**src/rtl/sobel_frame_ctrl_if.sv**
```systemverilog
// Slot-issue and result-marking signals between the frame sequencer and the
// pipeline around it. The sequencer is the master.
//
// Handshake: a slot transfers on a rising clock edge where rd_valid && rd_ready.
// While rd_valid=1 and rd_ready=0 the master holds rd_valid and all three
// addresses stable. res_valid has no back-pressure; res_keep/out_row/out_col
// are combinational answers to the res_valid presented in the same cycle.
interface sobel_frame_ctrl_if #(
  parameter int ADDR_WIDTH = 19
) ();
  logic [ADDR_WIDTH-1:0] rd_addr_top;
  logic [ADDR_WIDTH-1:0] rd_addr_mid;
  logic [ADDR_WIDTH-1:0] rd_addr_bot;
  logic                  rd_valid;
  logic                  rd_ready;
  logic                  res_valid;
  logic                  res_keep;
  logic [15:0]           out_row;
  logic [15:0]           out_col;

  modport master (
    output rd_addr_top, rd_addr_mid, rd_addr_bot, rd_valid,
    input  rd_ready,
    input  res_valid,
    output res_keep, out_row, out_col
  );

  modport slave (
    input  rd_addr_top, rd_addr_mid, rd_addr_bot, rd_valid,
    output rd_ready,
    output res_valid,
    input  res_keep, out_row, out_col
  );
endinterface

```
**src/rtl/sobel_frame_ctrl.sv**
```systemverilog
// Frame sequencer for the sobel pipeline: issues WIDTH+2 three-row slots per
// row with edge replication, and marks which returning results are real
// output pixels. done pulses once all WIDTH*HEIGHT pixels have been kept.
module sobel_frame_ctrl #(
  parameter int WIDTH      = 720,
  parameter int HEIGHT     = 540,
  parameter int ADDR_WIDTH = 19
) (
  input  logic       clock,
  input  logic       reset,
  input  logic       start,
  output logic       busy,
  output logic       done,
  output logic [1:0] dbg_state,
  sobel_frame_ctrl_if.master bus
);

  typedef enum logic [1:0] {
    S_IDLE  = 2'd0,
    S_ISSUE = 2'd1,
    S_DRAIN = 2'd2,
    S_DONE  = 2'd3
  } state_t;

  localparam logic [15:0]           LAST_SLOT = 16'(WIDTH + 1);
  localparam logic [15:0]           LAST_ROW  = 16'(HEIGHT - 1);
  localparam logic [15:0]           WIDTH_16  = 16'(WIDTH);
  localparam logic [ADDR_WIDTH-1:0] ROW_STEP  = ADDR_WIDTH'(WIDTH);
  localparam logic [ADDR_WIDTH-1:0] LAST_COL  = ADDR_WIDTH'(WIDTH - 1);
  localparam logic [ADDR_WIDTH:0]   TOTAL     = (ADDR_WIDTH + 1)'(WIDTH * HEIGHT);

  state_t state_q, state_d;

  // issue side: current slot, row and running row bases
  logic [15:0]           s_q, r_q;
  logic [ADDR_WIDTH-1:0] base_top_q, base_mid_q, base_bot_q;
  logic [ADDR_WIDTH-1:0] addr_top_q, addr_mid_q, addr_bot_q;

  // result side: slot within the result row, result row, kept pixel count
  logic [15:0]           k_q, res_row_q;
  logic [ADDR_WIDTH:0]   kept_q;

  logic                  start_ok, issue_fire, last_issue, res_active, keep, kept_hit;
  logic [ADDR_WIDTH-1:0] col_next, bot_adv, mid_adv;

  assign start_ok   = (state_q == S_IDLE) && start;
  assign issue_fire = (state_q == S_ISSUE) && bus.rd_ready;
  assign last_issue = issue_fire && (s_q == LAST_SLOT) && (r_q == LAST_ROW);
  assign res_active = (state_q == S_ISSUE) || (state_q == S_DRAIN);
  assign keep       = bus.res_valid && res_active && (k_q >= 16'd2);
  assign kept_hit   = keep && (kept_q == TOTAL - 1'b1);

  // Column of slot s+1: s for s+1 in 1..WIDTH, clamped to WIDTH-1 for the
  // right replication slot.
  assign col_next = (s_q >= WIDTH_16) ? LAST_COL : ADDR_WIDTH'(s_q);
  assign mid_adv  = base_mid_q + ROW_STEP;
  // Bottom row stops advancing once r+1 would pass the last row.
  assign bot_adv  = ((r_q + 16'd2) <= LAST_ROW) ? (base_bot_q + ROW_STEP) : base_bot_q;

  // State register.
  always_ff @(posedge clock) begin
    if (reset) state_q <= S_IDLE;
    else       state_q <= state_d;
  end

  // Next-state logic; DONE is entered on the edge where the last pixel is kept.
  always_comb begin
    state_d = state_q;
    case (state_q)
      S_IDLE:  if (start) state_d = S_ISSUE;
      S_ISSUE: if (last_issue) state_d = S_DRAIN;
      S_DRAIN: if (kept_hit || (kept_q == TOTAL)) state_d = S_DONE;
      S_DONE:  state_d = S_IDLE;
      default: state_d = S_IDLE;
    endcase
  end

  // Issue side: load slot 0 of row 0 on start, step on each accepted slot.
  always_ff @(posedge clock) begin
    if (reset) begin
      s_q        <= '0;
      r_q        <= '0;
      base_top_q <= '0;
      base_mid_q <= '0;
      base_bot_q <= '0;
      addr_top_q <= '0;
      addr_mid_q <= '0;
      addr_bot_q <= '0;
    end else if (start_ok) begin
      s_q        <= '0;
      r_q        <= '0;
      base_top_q <= '0;
      base_mid_q <= '0;
      base_bot_q <= ROW_STEP;
      addr_top_q <= '0;
      addr_mid_q <= '0;
      addr_bot_q <= ROW_STEP;
    end else if (issue_fire) begin
      if (s_q == LAST_SLOT) begin
        s_q        <= '0;
        r_q        <= r_q + 16'd1;
        base_top_q <= base_mid_q;
        base_mid_q <= mid_adv;
        base_bot_q <= bot_adv;
        addr_top_q <= base_mid_q;
        addr_mid_q <= mid_adv;
        addr_bot_q <= bot_adv;
      end else begin
        s_q        <= s_q + 16'd1;
        addr_top_q <= base_top_q + col_next;
        addr_mid_q <= base_mid_q + col_next;
        addr_bot_q <= base_bot_q + col_next;
      end
    end
  end

  // Result side: count every result while the frame is active; the first two
  // of each row only prime the sobel shift registers.
  always_ff @(posedge clock) begin
    if (reset || start_ok) begin
      k_q       <= '0;
      res_row_q <= '0;
      kept_q    <= '0;
    end else if (bus.res_valid && res_active) begin
      kept_q <= kept_q + (ADDR_WIDTH + 1)'(keep);
      if (k_q == LAST_SLOT) begin
        k_q       <= '0;
        res_row_q <= res_row_q + 16'd1;
      end else begin
        k_q <= k_q + 16'd1;
      end
    end
  end

  assign bus.rd_addr_top = addr_top_q;
  assign bus.rd_addr_mid = addr_mid_q;
  assign bus.rd_addr_bot = addr_bot_q;
  assign bus.rd_valid    = (state_q == S_ISSUE);
  assign bus.res_keep    = keep;
  assign bus.out_row     = res_row_q;
  assign bus.out_col     = (k_q >= 16'd2) ? (k_q - 16'd2) : 16'd0;
  assign busy            = (state_q != S_IDLE);
  assign done            = (state_q == S_DONE);
  assign dbg_state       = state_q;

endmodule
```
**src/flat_wrapper.sv**
```systemverilog
// flat-port wrapper written by rule: the top's interface ports become plain ports
module sobel_frame_ctrl_flat 
#(
  parameter int WIDTH      = 720,
  parameter int HEIGHT     = 540,
  parameter int ADDR_WIDTH = 19
)
  (clock, reset, start, busy, done, dbg_state, bus_rd_addr_top, bus_rd_addr_mid, bus_rd_addr_bot, bus_rd_valid, bus_rd_ready, bus_res_valid, bus_res_keep, bus_out_row, bus_out_col);
  sobel_frame_ctrl_if #(.ADDR_WIDTH(ADDR_WIDTH)) bus_i ();
  input  logic clock;
  input  logic reset;
  input  logic start;
  output logic busy;
  output logic done;
  output logic [1:0] dbg_state;
  output wire logic [$bits(bus_i.rd_addr_top)-1:0] bus_rd_addr_top;
  output wire logic [$bits(bus_i.rd_addr_mid)-1:0] bus_rd_addr_mid;
  output wire logic [$bits(bus_i.rd_addr_bot)-1:0] bus_rd_addr_bot;
  output wire logic [$bits(bus_i.rd_valid)-1:0] bus_rd_valid;
  input wire logic [$bits(bus_i.rd_ready)-1:0] bus_rd_ready;
  input wire logic [$bits(bus_i.res_valid)-1:0] bus_res_valid;
  output wire logic [$bits(bus_i.res_keep)-1:0] bus_res_keep;
  output wire logic [$bits(bus_i.out_row)-1:0] bus_out_row;
  output wire logic [$bits(bus_i.out_col)-1:0] bus_out_col;
  assign bus_rd_addr_top = bus_i.rd_addr_top;
  assign bus_rd_addr_mid = bus_i.rd_addr_mid;
  assign bus_rd_addr_bot = bus_i.rd_addr_bot;
  assign bus_rd_valid = bus_i.rd_valid;
  assign bus_i.rd_ready = bus_rd_ready;
  assign bus_i.res_valid = bus_res_valid;
  assign bus_res_keep = bus_i.res_keep;
  assign bus_out_row = bus_i.out_row;
  assign bus_out_col = bus_i.out_col;
  sobel_frame_ctrl #(.WIDTH(WIDTH), .HEIGHT(HEIGHT), .ADDR_WIDTH(ADDR_WIDTH)) u_core (.clock(clock), .reset(reset), .start(start), .busy(busy), .done(done), .dbg_state(dbg_state), .bus(bus_i));
endmodule
```
**config.mk**
```make
export PLATFORM = ihp-sg13g2
export DESIGN_NAME = sobel_frame_ctrl_flat
export DESIGN_NICKNAME = d
export VERILOG_FILES = /design/src/rtl/sobel_frame_ctrl_if.sv /design/src/rtl/sobel_frame_ctrl.sv /design/src/flat_wrapper.sv
export SDC_FILE = /design/constraint.sdc
export NUM_CORES = 1
export LEC_CHECK = 0
export BUFFER_PORTS_ARGS = -buffer_cell sg13g2_buf_2
export CORE_MARGIN = 35
export CORE_UTILIZATION = 45
export CTS_CLUSTER_DIAMETER = 30
export CTS_CLUSTER_SIZE = 5
export DETAILED_ROUTE_END_ITERATION = 8
export PLACE_DENSITY_LB_ADDON = 0.15
export SYNTH_ARGS = -nofsm -noshare
export SYNTH_HDL_FRONTEND = slang
export SYNTH_SLANG_ARGS = --single-unit
```
**constraint.sdc**
```tcl
create_clock -name clock -period 2.52 [get_ports clock]
set_input_delay 0.504 -clock clock [delete_from_list [all_inputs] [get_ports clock]]
set_output_delay 0.504 -clock clock [all_outputs]
set_load 0.1 [all_outputs]
```
-- Word-level counts from Yosys, hierarchy flattened
Cells that the tools add are included.
- register bits after elaboration: 200
- input bits: 5
- output and inout bits: 95
- logic and storage cells: 76
- $add $sub $neg: 12
- $lt $le $gt $ge: 3
- eq/ne operators: 11
- muxes and demuxes: 17
- reductions and logical operators: 19
- operators by type and width (kind ; count):
    2-to-1 mux 19 bit ; 4
    adder 16 x 1 -> 16 bit, second input constant ; 4
    2-to-1 mux 16 bit ; 4
    2-to-1 mux 10 bit ; 5
    == test 16 x 10 -> 1 bit, second input constant ; 3
    == test 20 x 19 -> 1 bit, second input constant ; 2
    adder 19 x 10 -> 19 bit, second input constant ; 2
    adder 19 bit ; 2
    adder 20 x 1 -> 20 bit ; 1
    adder 19 x 16 -> 19 bit ; 1
    adder 16 x 2 -> 16 bit, second input constant ; 1
    greater-or-equal comparator 16 x 10 -> 1 bit, second input constant ; 1
    greater-or-equal comparator 16 x 2 -> 1 bit, second input constant ; 1
    less-or-equal comparator 16 x 10 -> 1 bit, second input constant ; 1
    subtractor 16 x 2 -> 16 bit, second input constant ; 1
    one-hot mux 2 bit (4 select lines) ; 1
    logical AND 1 bit ; 7
    2-to-1 mux 2 bit ; 3
    AND reduction 2 bit ; 3
    nonzero test 2 bit ; 3
    == test 2 bit, second input constant ; 2
    inequality test 2 bit, second input constant ; 2
    logical OR 1 bit ; 3
    AND reduction 3 bit ; 1
    other kinds (4) ; 4

-- Depth between registers and ports, before layout
Gate-level depths: netlist of the first run.
- depth after elaboration: 8
- gate-level depth with buffers: 14
- mapped depth without buffers: 8

-- Worst setup path before layout of the first run
No wires, ideal clock.
- kind: register -> register
- start: register u_core.state_q[0], in the netlist u_core.dbg_state[0]
- end: register u_core.s_q[15]
- library setup time: 122 ps
- data arrival time: 2528 ps
- data required time: 2398 ps
- path slack: -130 ps
- cell stages (with the launch flop): 12
- path buffers: 3
- clock period less this slack: 2650 ps
- cells stage by stage: dfrbpq_1 -> nor2b_1 -> and2_1 -> buf_1 -> and2_1 -> buf_1 -> and4_1 -> buf_1 -> nand4_1 -> or2_1 -> xor2_1 -> nor2_1
- elaborated cells on any way between the ends: 5
- those cells by class: 1 x eq/ne; 4 x reduce/logical
- RTL lines (item ; RTL line ; source):
    from (decl) ; sobel_frame_ctrl.sv:32 ; state_t state_q, state_d;
    from (signal assigned) ; sobel_frame_ctrl.sv:63 ; else state_q <= state_d;
    == test 2 x 1 -> 1 bit ; n/a ;
    named net bus_rd_valid ; flat_wrapper.sv:19 ; output wire logic [$bits(bus_i.rd_valid)-1:0] bus_rd_valid;
    logical AND 1 bit ; sobel_frame_ctrl.sv:47 ; assign issue_fire = (state_q == S_ISSUE) && bus.rd_ready;
    to (signal assigned) ; sobel_frame_ctrl.sv:109 ; s_q <= s_q + 16'd1;
    to (decl) ; sobel_frame_ctrl.sv:35 ; logic [15:0] s_q, r_q;
The timed path passes the listed nets, and every way through them passes these cells.
A chain may end at the register's enable or synchronous reset.

-- Final worst setup path of the first run
- start: register u_core.k_q[1]
- end: output port bus_out_col[7]
- word-level cells in the longest chain between the ends: 2
- elaborated cells on any way between the ends: 3
- those cells by class: 1 x add/sub; 1 x order compare; 1 x mux
- ends and longest elaborated chain (item ; RTL line ; source):
    from (decl) ; sobel_frame_ctrl.sv:40 ; logic [15:0] k_q, res_row_q;
    from (signal assigned) ; sobel_frame_ctrl.sv:130 ; k_q <= k_q + 16'd1;
    subtractor 16 x 2 -> 16 bit / greater-or-equal comparator 16 x 2 -> 1 bit (equally long branches) ; sobel_frame_ctrl.sv:141 ; assign bus.out_col = (k_q >= 16'd2) ? (k_q - 16'd2) : 16'd0;
    2-to-1 mux 16 bit * ; sobel_frame_ctrl.sv:141 ;
    to (decl) ; flat_wrapper.sv:24 ; output wire logic [$bits(bus_i.out_col)-1:0] bus_out_col;
Mark *: on every way between the ends. The rest lies on a longest branch, timed or not.

==> results.md, run 1 <==
- Vias/cell: ~5.7
- Drt drc: 0
- Worst Path Max Fanout: 8
- Pwr Density: roughly 300 nW/um^2
- Chip height: about 280 um
- Final #Nets: about 1600
- CP Cell Sequence: or4_1 -> nor4_2 -> nand2_1 -> nor2_1 -> nor2_1 -> buf_2
- Crit path launch type: register
- DR pass1 iterations: 4
- Syn_area_per_cell: around 15 um^2
- Wirelength per Cell: between 20 and 25 um
- Pins over their fanout limit: 1
- Status: finished, violations left
- RSZ-0062 raised after global routing: false
- Post-layout util: roughly 54%
- Maxcap violations: 0
- Critical path type: reg2out
- Clock Latency Late Sink: roughly 380 ps
- Rows: between 50 and 60
- Max Clock Freq: about 420 MHz
- # diodes: 0
- Deepest clock path buffer count: 3
- Initial cell density of the core: between 40% and 50%
- Crit-path slowest cell: or4_1
- Die width: about 280 um
- First-pass GRT wire length: around 64 mm
- Setup Slack @ Placement: 385 ps
- Vias in the first global route: just under 10000
- Mapped Area: roughly 20000 um^2
- P_leak: between 1000 and 1500 nW
- Root buffer cell: buf_8
- Worst hold margin: 288 ps
- Slew Limit Headroom: 85.8%
- Post-synthesis cell type count: 35
- Die area: 78600 um^2
- Largest net degree at the start of global routing: 17
- Worst setup EP type: output pin
- Drt total wl: ~40 mm
- Worst VDD drop: approximately 7300 uV
- Gr usage total: about 6.8%
- Tmin final: around 2400 ps
- Placed Instance Area: 21700 um^2
- Core Area: around 43000 um^2
- Port-buffer cells: 99
- Fin crit share: between 90% and 100%
- Ys Warns: 1
- Most numerous cell in the Yosys netlist: nor2_1
- Tapcells: 0
- Area Growth Syn to Fin: 17.1%
- Post-synthesis cell count: between 1000 and 1500
- Final Hold Fails: 0
- I/O Pins: 100
- Cell mode on critical path: nor2_1
- HP Class: reg2reg
- Actual slew at the worst max-slew pin: 355 ps
- TNS Setup: 0 ps
- Critical path data required time: approximately 2000 ps
- Layout Cells excl Fill: roughly 1600
- ANT nets after route: 0
- Overflow after GRT: 0
- Seq/Total Area, Yosys: 44.2%
- Worst Setup Slack, final: 164 ps
- Final Wtd Congestion: between 0.5 and 0.6
- Synth top area cells: dfrbpq_1 44%, nor2_1 6.6%, xnor2_1 6.1%
- Tot Pwr: 7.00 mW
- Post-synth top flop: dfrbpq_1
- Pins over their slew limit: 0
- Hpwl dp: 31.7 mm
- Cts hold-fix bufs: 0
- Via count: about 9500
- Design Area, Final: 23300 um^2
- Skew final: slightly above 9 ps
- Clk slew on worst S/H paths: 30 ps
- Number of synthesized register bits: 180
- Synth top area share: 44.2%
- Ratio of cells with drive above 1 in the final layout: 10.1%
- Final setup violation count: 0
- Cells after DPL: roughly 1600
- Initial antenna violation count: 0
- Clock tree sinks: 180
- CTS tree: built
- CTS Buf Count: just under 50
- H-tree lvl count: 5
- Crit path arrival time: 1850 ps
- Synth cell count leaders: 182 x nor2_1, 180 x dfrbpq_1, 144 x nand2_1
- Failing checks: max-fanout violations
- Slowest stage delay, CP: 290 ps
- Drt initial violations: just over 400
- Dominant cell type by area after synthesis: dfrbpq_1
==> kinds of logic after synthesis <==
group / count (synthesis) / share of synthesized area [%]
simple gates: 610 / 26.4
compound gates: 223 / 11.3
other cells: 1 / 0.0364
flops: 180 / 44.2
mux: 9 / 0.819
xor+xnor: 143 / 10.4
buf+inv: 187 / 6.74
==> layout make-up <==
cell class / instances / area, um^2
fillers: 2477 / 19600
inverters: 42 / 229
repair buffers: 200 / 1650
multi-input cells: 985 / 9770
tie cells: 180 / 1310
clock inverters: 12 / 65.3
clock buffers: 49 / 1500
flip-flops and latches: 180 / 8820
==> sequential cells by signal (all words and copies together) (netlist names) <==
| name | count |
|---|---|
| u_core.base_bot_q | 15 |
| u_core.r_q | 16 |
| u_core.bus.rd_addr_top | 15 |
| u_core.base_top_q | 15 |
| u_core.k_q | 16 |
| u_core.s_q | 16 |
| u_core.bus.rd_addr_mid | 15 |
| u_core.bus.out_row | 16 |
| u_core.kept_q | 20 |
| u_core.bus.rd_addr_bot | 19 |
| u_core.dbg_state | 2 |
| u_core.base_mid_q | 15 |
==> power by group <==
group | switching (mW) | total, mW | internal [mW]
clock | 0.957 | 2.86 | 1.90
sequential | 0.0130 | 3.90 | 3.89
combinational | 0.194 | 0.242 | 0.0481
total | 1.16 | 7.00 | 5.84
==> metal layers <==
layer	up-vias	track usage [%]	routed length [um]
Metal4	4	0	803
Metal1	5060	-	-
Metal5	-	0	12
Metal3	169	11.8	19200
Metal2	4237	15.9	20500
==> timing repair <==
item                       4_1_cts  5_1_grt
gates resized for setup          0        1
setup endpoints to repair        1        1
hold endpoints to repair         0        0
setup buffers                    2        3
pin swaps                        1        1
==> critical path: cells and delay by family (launching register included) <==
family                 cells  cell delay (ps)
DFF                        1              230
and+or+nand+nor            5             1040
buffers and inverters      1              210
==> path summary, 6_finish.rpt <==
check,start,endpoint,slack (ps),cells past startpoint
setup / recovery,u_core.k_q[1]$_SDFFE_PP0P_,bus_out_col[7],160,6
setup reg to reg,u_core.s_q[4]$_SDFFE_PP0P_,u_core.bus.rd_addr_mid[17]$_SDFFE_PP0P_,360,10
hold reg to reg,u_core.bus.rd_addr_bot[5]$_SDFFE_PP0P_,u_core.bus.rd_addr_bot[5]$_SDFFE_PP0P_,290,2
hold / removal,u_core.bus.rd_addr_bot[5]$_SDFFE_PP0P_,u_core.bus.rd_addr_bot[5]$_SDFFE_PP0P_,290,2
==> cells in the final DEF (no fill, tap or decap), types with 22 or more instances in the layout <==
cell type | netlist | routed
nand4_1 | 33 | 33
a21o_1 | 22 | 22
buf_1 | 122 | 96
dfrbpq_1 | 180 | 180
tiehi | 1 | 180
nand2_1 | 144 | 144
buf_2 | 21 | 103
xor2_1 | 59 | 59
o21ai_1 | 80 | 80
a21oi_1 | 81 | 81
nor3_1 | 44 | 44
nor2_1 | 182 | 182
buf_8 | 1 | 33
inv_1 | 42 | 54
and2_1 | 33 | 33
nand3_1 | 79 | 79
xnor2_1 | 84 | 84
No activity file was read; power rests on OpenSTA's default activity.
==> inputs of run 2 (changes only) <==
--- a/config.mk
+++ b/config.mk
@@ -7,8 +7,8 @@
 export LEC_CHECK = 0
 export BUFFER_PORTS_ARGS = -buffer_cell sg13g2_buf_2
 export CORE_MARGIN = 35
-export CORE_UTILIZATION = 45
-export CTS_CLUSTER_DIAMETER = 30
+export CORE_UTILIZATION = 60
+export CTS_CLUSTER_DIAMETER = 50
 export CTS_CLUSTER_SIZE = 5
 export DETAILED_ROUTE_END_ITERATION = 8
 export PLACE_DENSITY_LB_ADDON = 0.15
==> run 2 against run 1 <==
Net effect:
- the flow still finishes with violations (max-fanout violations)
- via count is 2.6% higher
- register-to-register slack lost 40 ps
- clock-buffer cell count is the same
- fmax fell by 0.22%
- utilization grew 18 points
- setup slack worse by 5.2 ps
- wire length down 0.41%
- cell count hardly changed
- sequential power barely moved
- power decreased by 0.53%
- largest power group unchanged
- highest routed layer unchanged
==> results.md, run 2 (synthesized netlist as in run 1, its figures left out) <==
- HP Class: reg2reg
- Crit path launch type: register
- DRT Metal2 WL: 20.6 mm (+0.65%)
- Die area: 63600 um^2 (-19%)
- Vias in the first global route: 9688 (-0.74%)
- Port-buffer cells: 99 (unchanged)
- # diodes: 0 (unchanged)
- Final setup violation count: 0 (unchanged)
- Pins over their slew limit: 0 (unchanged)
- Max Clock Freq: 423 MHz (-0.22%)
- Crit-path slowest cell: or4_1
- Die width: 252 um (-10%)
- Commonest non-fill, non-tap cell in the layout: nor2_1
- Clock Latency Late Sink: 380 ps (about the same)
- Chip height: 252 um (-10%)
- Core Area: 32300 um^2 (-25%)
- Failing checks: max-fanout violations
- Deepest clock path buffer count: 3 (unchanged)
- Maxcap violations: 0 (unchanged)
- CP Cell Sequence: or4_1 -> nor4_2 -> nand3_1 -> or3_1 -> nor2_1 -> a21o_1 -> buf_4
- Largest register FFs: 20 (unchanged)
- Root buffer cell: buf_8
- Via count: 9713 (+2.6%)
- Vias/cell: 5.90 (+2.6%)
- FF+latch area: 8820 um^2 (unchanged)
- Crit path arrival time: 1860 ps (about the same)
- Clock tree sinks: 180 (unchanged)
- Design Area, Final: 23300 um^2 (about the same)
- Area occupied by multi-input gates: 9770 um^2 (about the same)
- Cells after DPL: 1582 (unchanged)
- Actual slew at the worst max-slew pin: 579 ps (+224 ps)
- Top reg by flops: u_core.kept_q
- Worst VDD drop: 5000 uV (-31%)
- ANT nets after route: 0 (unchanged)
- H-tree lvl count: 5 (unchanged)
- Fin crit share: 93.7% (+0.21 points)
- Initial cell density of the core: 61.7% (+15 points)
- DR pass1 iterations: 4 (unchanged)
- Rows: 47 (-13%)
- Overflow after GRT: 0 (unchanged)
- Area Growth Syn to Fin: 17.0% (about the same)
- Tapcells: 0 (unchanged)
- Final Hold Fails: 0 (unchanged)
- Wirelength per Cell: 24.5 um (-0.35%)
- Filler cells: 1570 (-37%)
- RSZ-0062 raised after global routing: false
- Skew final: 11.1 ps (+1.82 ps)
- Layout Cells excl Fill: 1647 (-0.061%)
- CTS Buf Count: 49 (unchanged)
- Final Wtd Congestion: 0.514 (-2.0%)
- TNS Setup: 0 ps (unchanged)
- Critical path type: reg2out
- First-pass GRT wire length: 63.4 mm (-0.80%)
- Hpwl dp: 31.3 mm (-1.3%)
- Worst setup EP type: output pin
- Metal3 routed wirelength: 17.9 mm (-6.6%)
- Clk slew on worst S/H paths: 30 ps (about the same)
- Metal4 wire len: 1.74 mm (+120%)
- Post-layout util: 72.2% (+18 points)
- Final #Nets: 1642 (-0.061%)
- Pins over their fanout limit: 1 (unchanged)
- Drt initial violations: 519 (+25%)
- P_leak: 672 nW (-49%)
- Status: finished, violations left
- I/O Pins: 100 (unchanged)
- Drt total wl: 40.3 mm (-0.41%)
- Largest net degree at the start of global routing: 17 (unchanged)
- Initial antenna violation count: 0 (unchanged)
- Cts hold-fix bufs: 0 (unchanged)
- Ratio of cells with drive above 1 in the final layout: 9.84% (-0.24 points)
- Pwr Density: 299 nW/um^2 (-0.48%)
- CTS tree: built
- Worst hold margin: 292 ps (+4.10 ps)
- Commonest cells after routing, fill and taps aside: 181 x nor2_1, 180 x dfrbpq_1, 180 x tiehi, 144 x nand2_1, 100 x buf_1
- Worst Path Max Fanout: 7 (-1)
- Placed Instance Area: 21700 um^2 (about the same)
- Gr usage total: 8.16% (+1.3 points)
- Drt drc: 0 (unchanged)
- Slew Limit Headroom: 76.9% (-8.9 points)
- Slowest stage delay, CP: 300 ps (about the same)
- Tmin final: 2360 ps (+5.19 ps)
- Critical path data required time: 2020 ps (about the same)
## run 2: changes by cell type in the layout (fill, tap and decap cells not counted), sizes merged
cell / before / now
buf: 249 / 248
## run 2: critical path, delay by kind of cell, from the launching register on
kind	cells	cell delay, ps
simple gates	5	970
flops	1	230
compound gates	1	120
buf+inv	1	160
## run 2: where the power goes
part | switching, mW | total [mW] | internal, mW
registers | 0.0124 | 3.90 | 3.89
clock network | 0.921 | 2.82 | 1.90
logic | 0.195 | 0.242 | 0.0471
total | 1.13 | 6.97 | 5.84
## run 2: through the flow
stage / power, mW / worst slack [ps]
6_report: 6.97 / 159
5_1_grt: 7.14 / 32.4
4_1_cts: 6.99 / 80.0
3_5_place_dp: 4.17 / 368
3_3_place_gp: 4.17 / 400
2_1_floorplan: 4.11 / 157
## run 2: metal layers
layer	part of all wire (%)	vias up	global-route usage, %
Metal4	4.3	8	0.0992
Metal3	44	342	13.1
Metal2	51	4308	20.2
Metal5	0.097	-	0
Metal1	-	5055	-
## run 2: what timing repair did
| action | CTS | global route |
|---|---|---|
| setup buffers | 2 | 2 |
| setup endpoints to repair | 8 | 3 |
| cloned | 0 | 0 |
| hold endpoints to repair | 0 | 0 |
| pin swaps | 1 | 1 |
| gates resized for setup | 0 | 2 |
## run 2: worst paths after layout
path | start | to | slack, ps | cells past startpoint
worst min register to register | u_core.bus.rd_addr_bot[5]$_SDFFE_PP0P_ | u_core.bus.rd_addr_bot[5]$_SDFFE_PP0P_ | 290 | 2
worst max register to register | u_core.s_q[11]$_SDFFE_PP0P_ | u_core.bus.rd_addr_bot[10]$_SDFFE_PP0P_ | 320 | 9
worst max-delay path | u_core.k_q[1]$_SDFFE_PP0P_ | bus_out_col[14] | 160 | 7
worst min-delay path | u_core.bus.rd_addr_bot[5]$_SDFFE_PP0P_ | u_core.bus.rd_addr_bot[5]$_SDFFE_PP0P_ | 290 | 2
## run 2: area by class of cell
class                           instances  share of cell area [%]
Timing Repair Buffer                  199                    6.99
Inverter                               42                   0.980
Clock inverter                         12                   0.280
Multi-Input combinational cell        985                    41.9
Sequential cell                       180                    37.8
Clock buffer                           49                    6.45
Tie cell                              180                    5.60
==> inputs of run 3 (changes only) <==
--- a/config.mk
+++ b/config.mk
@@ -7,7 +7,7 @@
 export LEC_CHECK = 0
 export BUFFER_PORTS_ARGS = -buffer_cell sg13g2_buf_2
 export CORE_MARGIN = 35
-export CORE_UTILIZATION = 60
+export CORE_UTILIZATION = 58
 export CTS_CLUSTER_DIAMETER = 50
 export CTS_CLUSTER_SIZE = 5
 export DETAILED_ROUTE_END_ITERATION = 8
==> run 3 against run 2 <==
Net effect:
- the flow still finishes with violations (max-fanout violations)
- non-clock buffer count down 4
- final area down 0.11%
- global-route usage down 0.072 points
- critical endpoint unchanged
==> results.md, run 3 (synthesized netlist as in run 1, its figures left out) <==
- Via count: 9640 (-0.75%)
- Pins over their fanout limit: 1 (unchanged)
- Cells after DPL: 1580 (-0.13%)
- Tapcells: 0 (unchanged)
- First-pass GRT wire length: 63.0 mm (-0.51%)
- Drt total wl: 40.2 mm (-0.24%)
- P_leak: 758 nW (+13%)
- Root buffer cell: buf_8
- Worst Setup Slack, final: 155 ps (-3.95 ps)
- Setup Slack @ Placement: 391 ps (+22.6 ps)
- Commonest cells after routing, fill and taps aside: 181 x nor2_1, 180 x dfrbpq_1, 180 x tiehi, 144 x nand2_1, 100 x buf_2
- Tmin final: 2370 ps (+3.95 ps)
- ANT nets after route: 0 (unchanged)
- Top reg by flops: u_core.kept_q
- Overflow after GRT: 0 (unchanged)
- Layout Cells excl Fill: 1643 (-0.24%)
- Initial antenna violation count: 0 (unchanged)
- Ratio of cells with drive above 1 in the final layout: 9.98% (+0.15 points)
- Gr usage total: 8.09% (-0.072 points)
- I/O Pins: 100 (unchanged)
- Top Layer Used: Metal5
- Final Hold Fails: 0 (unchanged)
- Worst setup EP type: output pin
- Slew Limit Headroom: 80.1% (+3.2 points)
- DRT Metal2 WL: 20.4 mm (-1.1%)
- Largest net degree at the start of global routing: 17 (unchanged)
- Tot Pwr: 6.96 mW (about the same)
- Final Wtd Congestion: 0.512 (-0.52%)
- Worst VDD drop: 6770 uV (+35%)
- Critical path data required time: 2020 ps (about the same)
- Critical path type: reg2out
- DR pass1 iterations: 5 (+1)
- RSZ-0062 raised after global routing: false
- Actual slew at the worst max-slew pin: 499 ps (-80.0 ps)
- Cts hold-fix bufs: 0 (unchanged)
- HP Class: in2reg
- Design Area, Final: 23300 um^2 (-0.11%)
- Metal4 wire len: 1.71 mm (-1.9%)
- Pins over their slew limit: 0 (unchanged)
- TNS Setup: 0 ps (unchanged)
- Drt initial violations: 473 (-8.9%)
- Final setup violation count: 0 (unchanged)
- Drt drc: 0 (unchanged)
- Fin crit share: 93.9% (+0.16 points)
- Clk slew on worst S/H paths: 30 ps (about the same)
- Chip height: 255 um (+1.2%)
- Failing checks: max-fanout violations
- Port-buffer cells: 99 (unchanged)
- CTS Buf Count: 49 (unchanged)
- Placed Instance Area: 21700 um^2 (about the same)
- Area Growth Syn to Fin: 16.9%
- Crit path launch type: register
- Die area: 65200 um^2 (+2.5%)
- Metal3 routed wirelength: 18.1 mm (+1.1%)
- CTS tree: built
- # diodes: 0 (unchanged)
- Maxcap violations: 0 (unchanged)
- Vias/cell: 5.87 (-0.51%)
- Status: finished, violations left
- Filler cells: 1658 (+5.6%)
- Wirelength per Cell: 24.5 um (about the same)
- Core Area: 33600 um^2 (+4.0%)
- Crit path arrival time: 1860 ps (about the same)
- Clock tree sinks: 180 (unchanged)
- Clock Latency Late Sink: 380 ps (about the same)
- Max Clock Freq: 423 MHz (-0.17%)
- Deepest clock path buffer count: 3 (unchanged)
- Commonest non-fill, non-tap cell in the layout: nor2_1
- Worst Path Max Fanout: 7 (unchanged)
- Initial cell density of the core: 59.3% (-2.4 points)
- Die width: 255 um (+1.2%)
- Skew final: 9.50 ps (-1.60 ps)
- Largest register FFs: 20 (unchanged)
- Hpwl dp: 31.3 mm (about the same)
- Pwr Density: 299 nW/um^2 (about the same)
- Final #Nets: 1638 (-0.24%)
- Rows: 48 (+2.1%)
- H-tree lvl count: 5 (unchanged)
- Vias in the first global route: 9643 (-0.46%)
==> run 3: cell types whose count changed in the layout (fill, tap and decap cells not counted) <==
| cell | before | now |
|---|---|---|
| buf_2 | 98 | 100 |
| buf_1 | 100 | 94 |
==> run 3: report_power, final <==
part,switching (mW),internal (mW)
Sequential,0.0118,3.89
Combinational,0.193,0.0475
Clock,0.921,1.90
==> run 3: per-stage QoR <==
stage / utilization (%) / hold slack, ps
after floorplan: - / 287
after global placement: 64.6 / 284
after detailed placement: 64.6 / 287
after CTS: 69.3 / 269
after global routing: 69.3 / 278
final: 69.3 / 291
==> run 3: layout make-up <==
cell class	count	area, um^2	share of cell area [%]
Clock buffer	49	1500	6.46
Sequential cell	180	8820	37.9
Clock inverter	12	65.3	0.280
Inverter	42	229	0.981
Tie cell	180	1310	5.61
Multi-Input combinational cell	985	9770	41.9
Timing Repair Buffer	195	1600	6.89
==> run 3: worst max-delay path, stage by stage, from the launching register on <==
cell      delay [ps]
dfrbpq_1         230
or4_1            300
nor4_2           200
nand3_1          180
or3_1            190
nor2_1            90
a21o_1           130
buf_4            160
==> run 3: worst paths after layout <==
| path | start | to | slack [ps] | cells after the start |
|---|---|---|---|---|
| worst min-delay path | reset | u_core.dbg_state[1]$_SDFFE_PP0P_ | 290 | 2 |
| worst max-delay path | u_core.k_q[1]$_SDFFE_PP0P_ | bus_out_col[14] | 150 | 7 |
| worst min register to register | u_core.bus.rd_addr_mid[4]$_SDFFE_PP0P_ | u_core.bus.rd_addr_mid[4]$_SDFFE_PP0P_ | 290 | 2 |
| worst max register to register | u_core.s_q[4]$_SDFFE_PP0P_ | u_core.bus.rd_addr_mid[16]$_SDFFE_PP0P_ | 410 | 11 |
==> run 3: per-layer routing <==
metal   GRT usage (%)  vias up
Metal1              -     5036
Metal2           19.9     4305
Metal3           12.9      297
Metal4          0.196        2
Metal5              0        -
==> run 3: timing repair <==
item / CTS / global route
pin swaps: 1 / 1
resized for setup: 0 / 2
endpoints found under the hold margin: 0 / 0
setup endpoints to repair: 2 / 8
setup buffers: 2 / 0
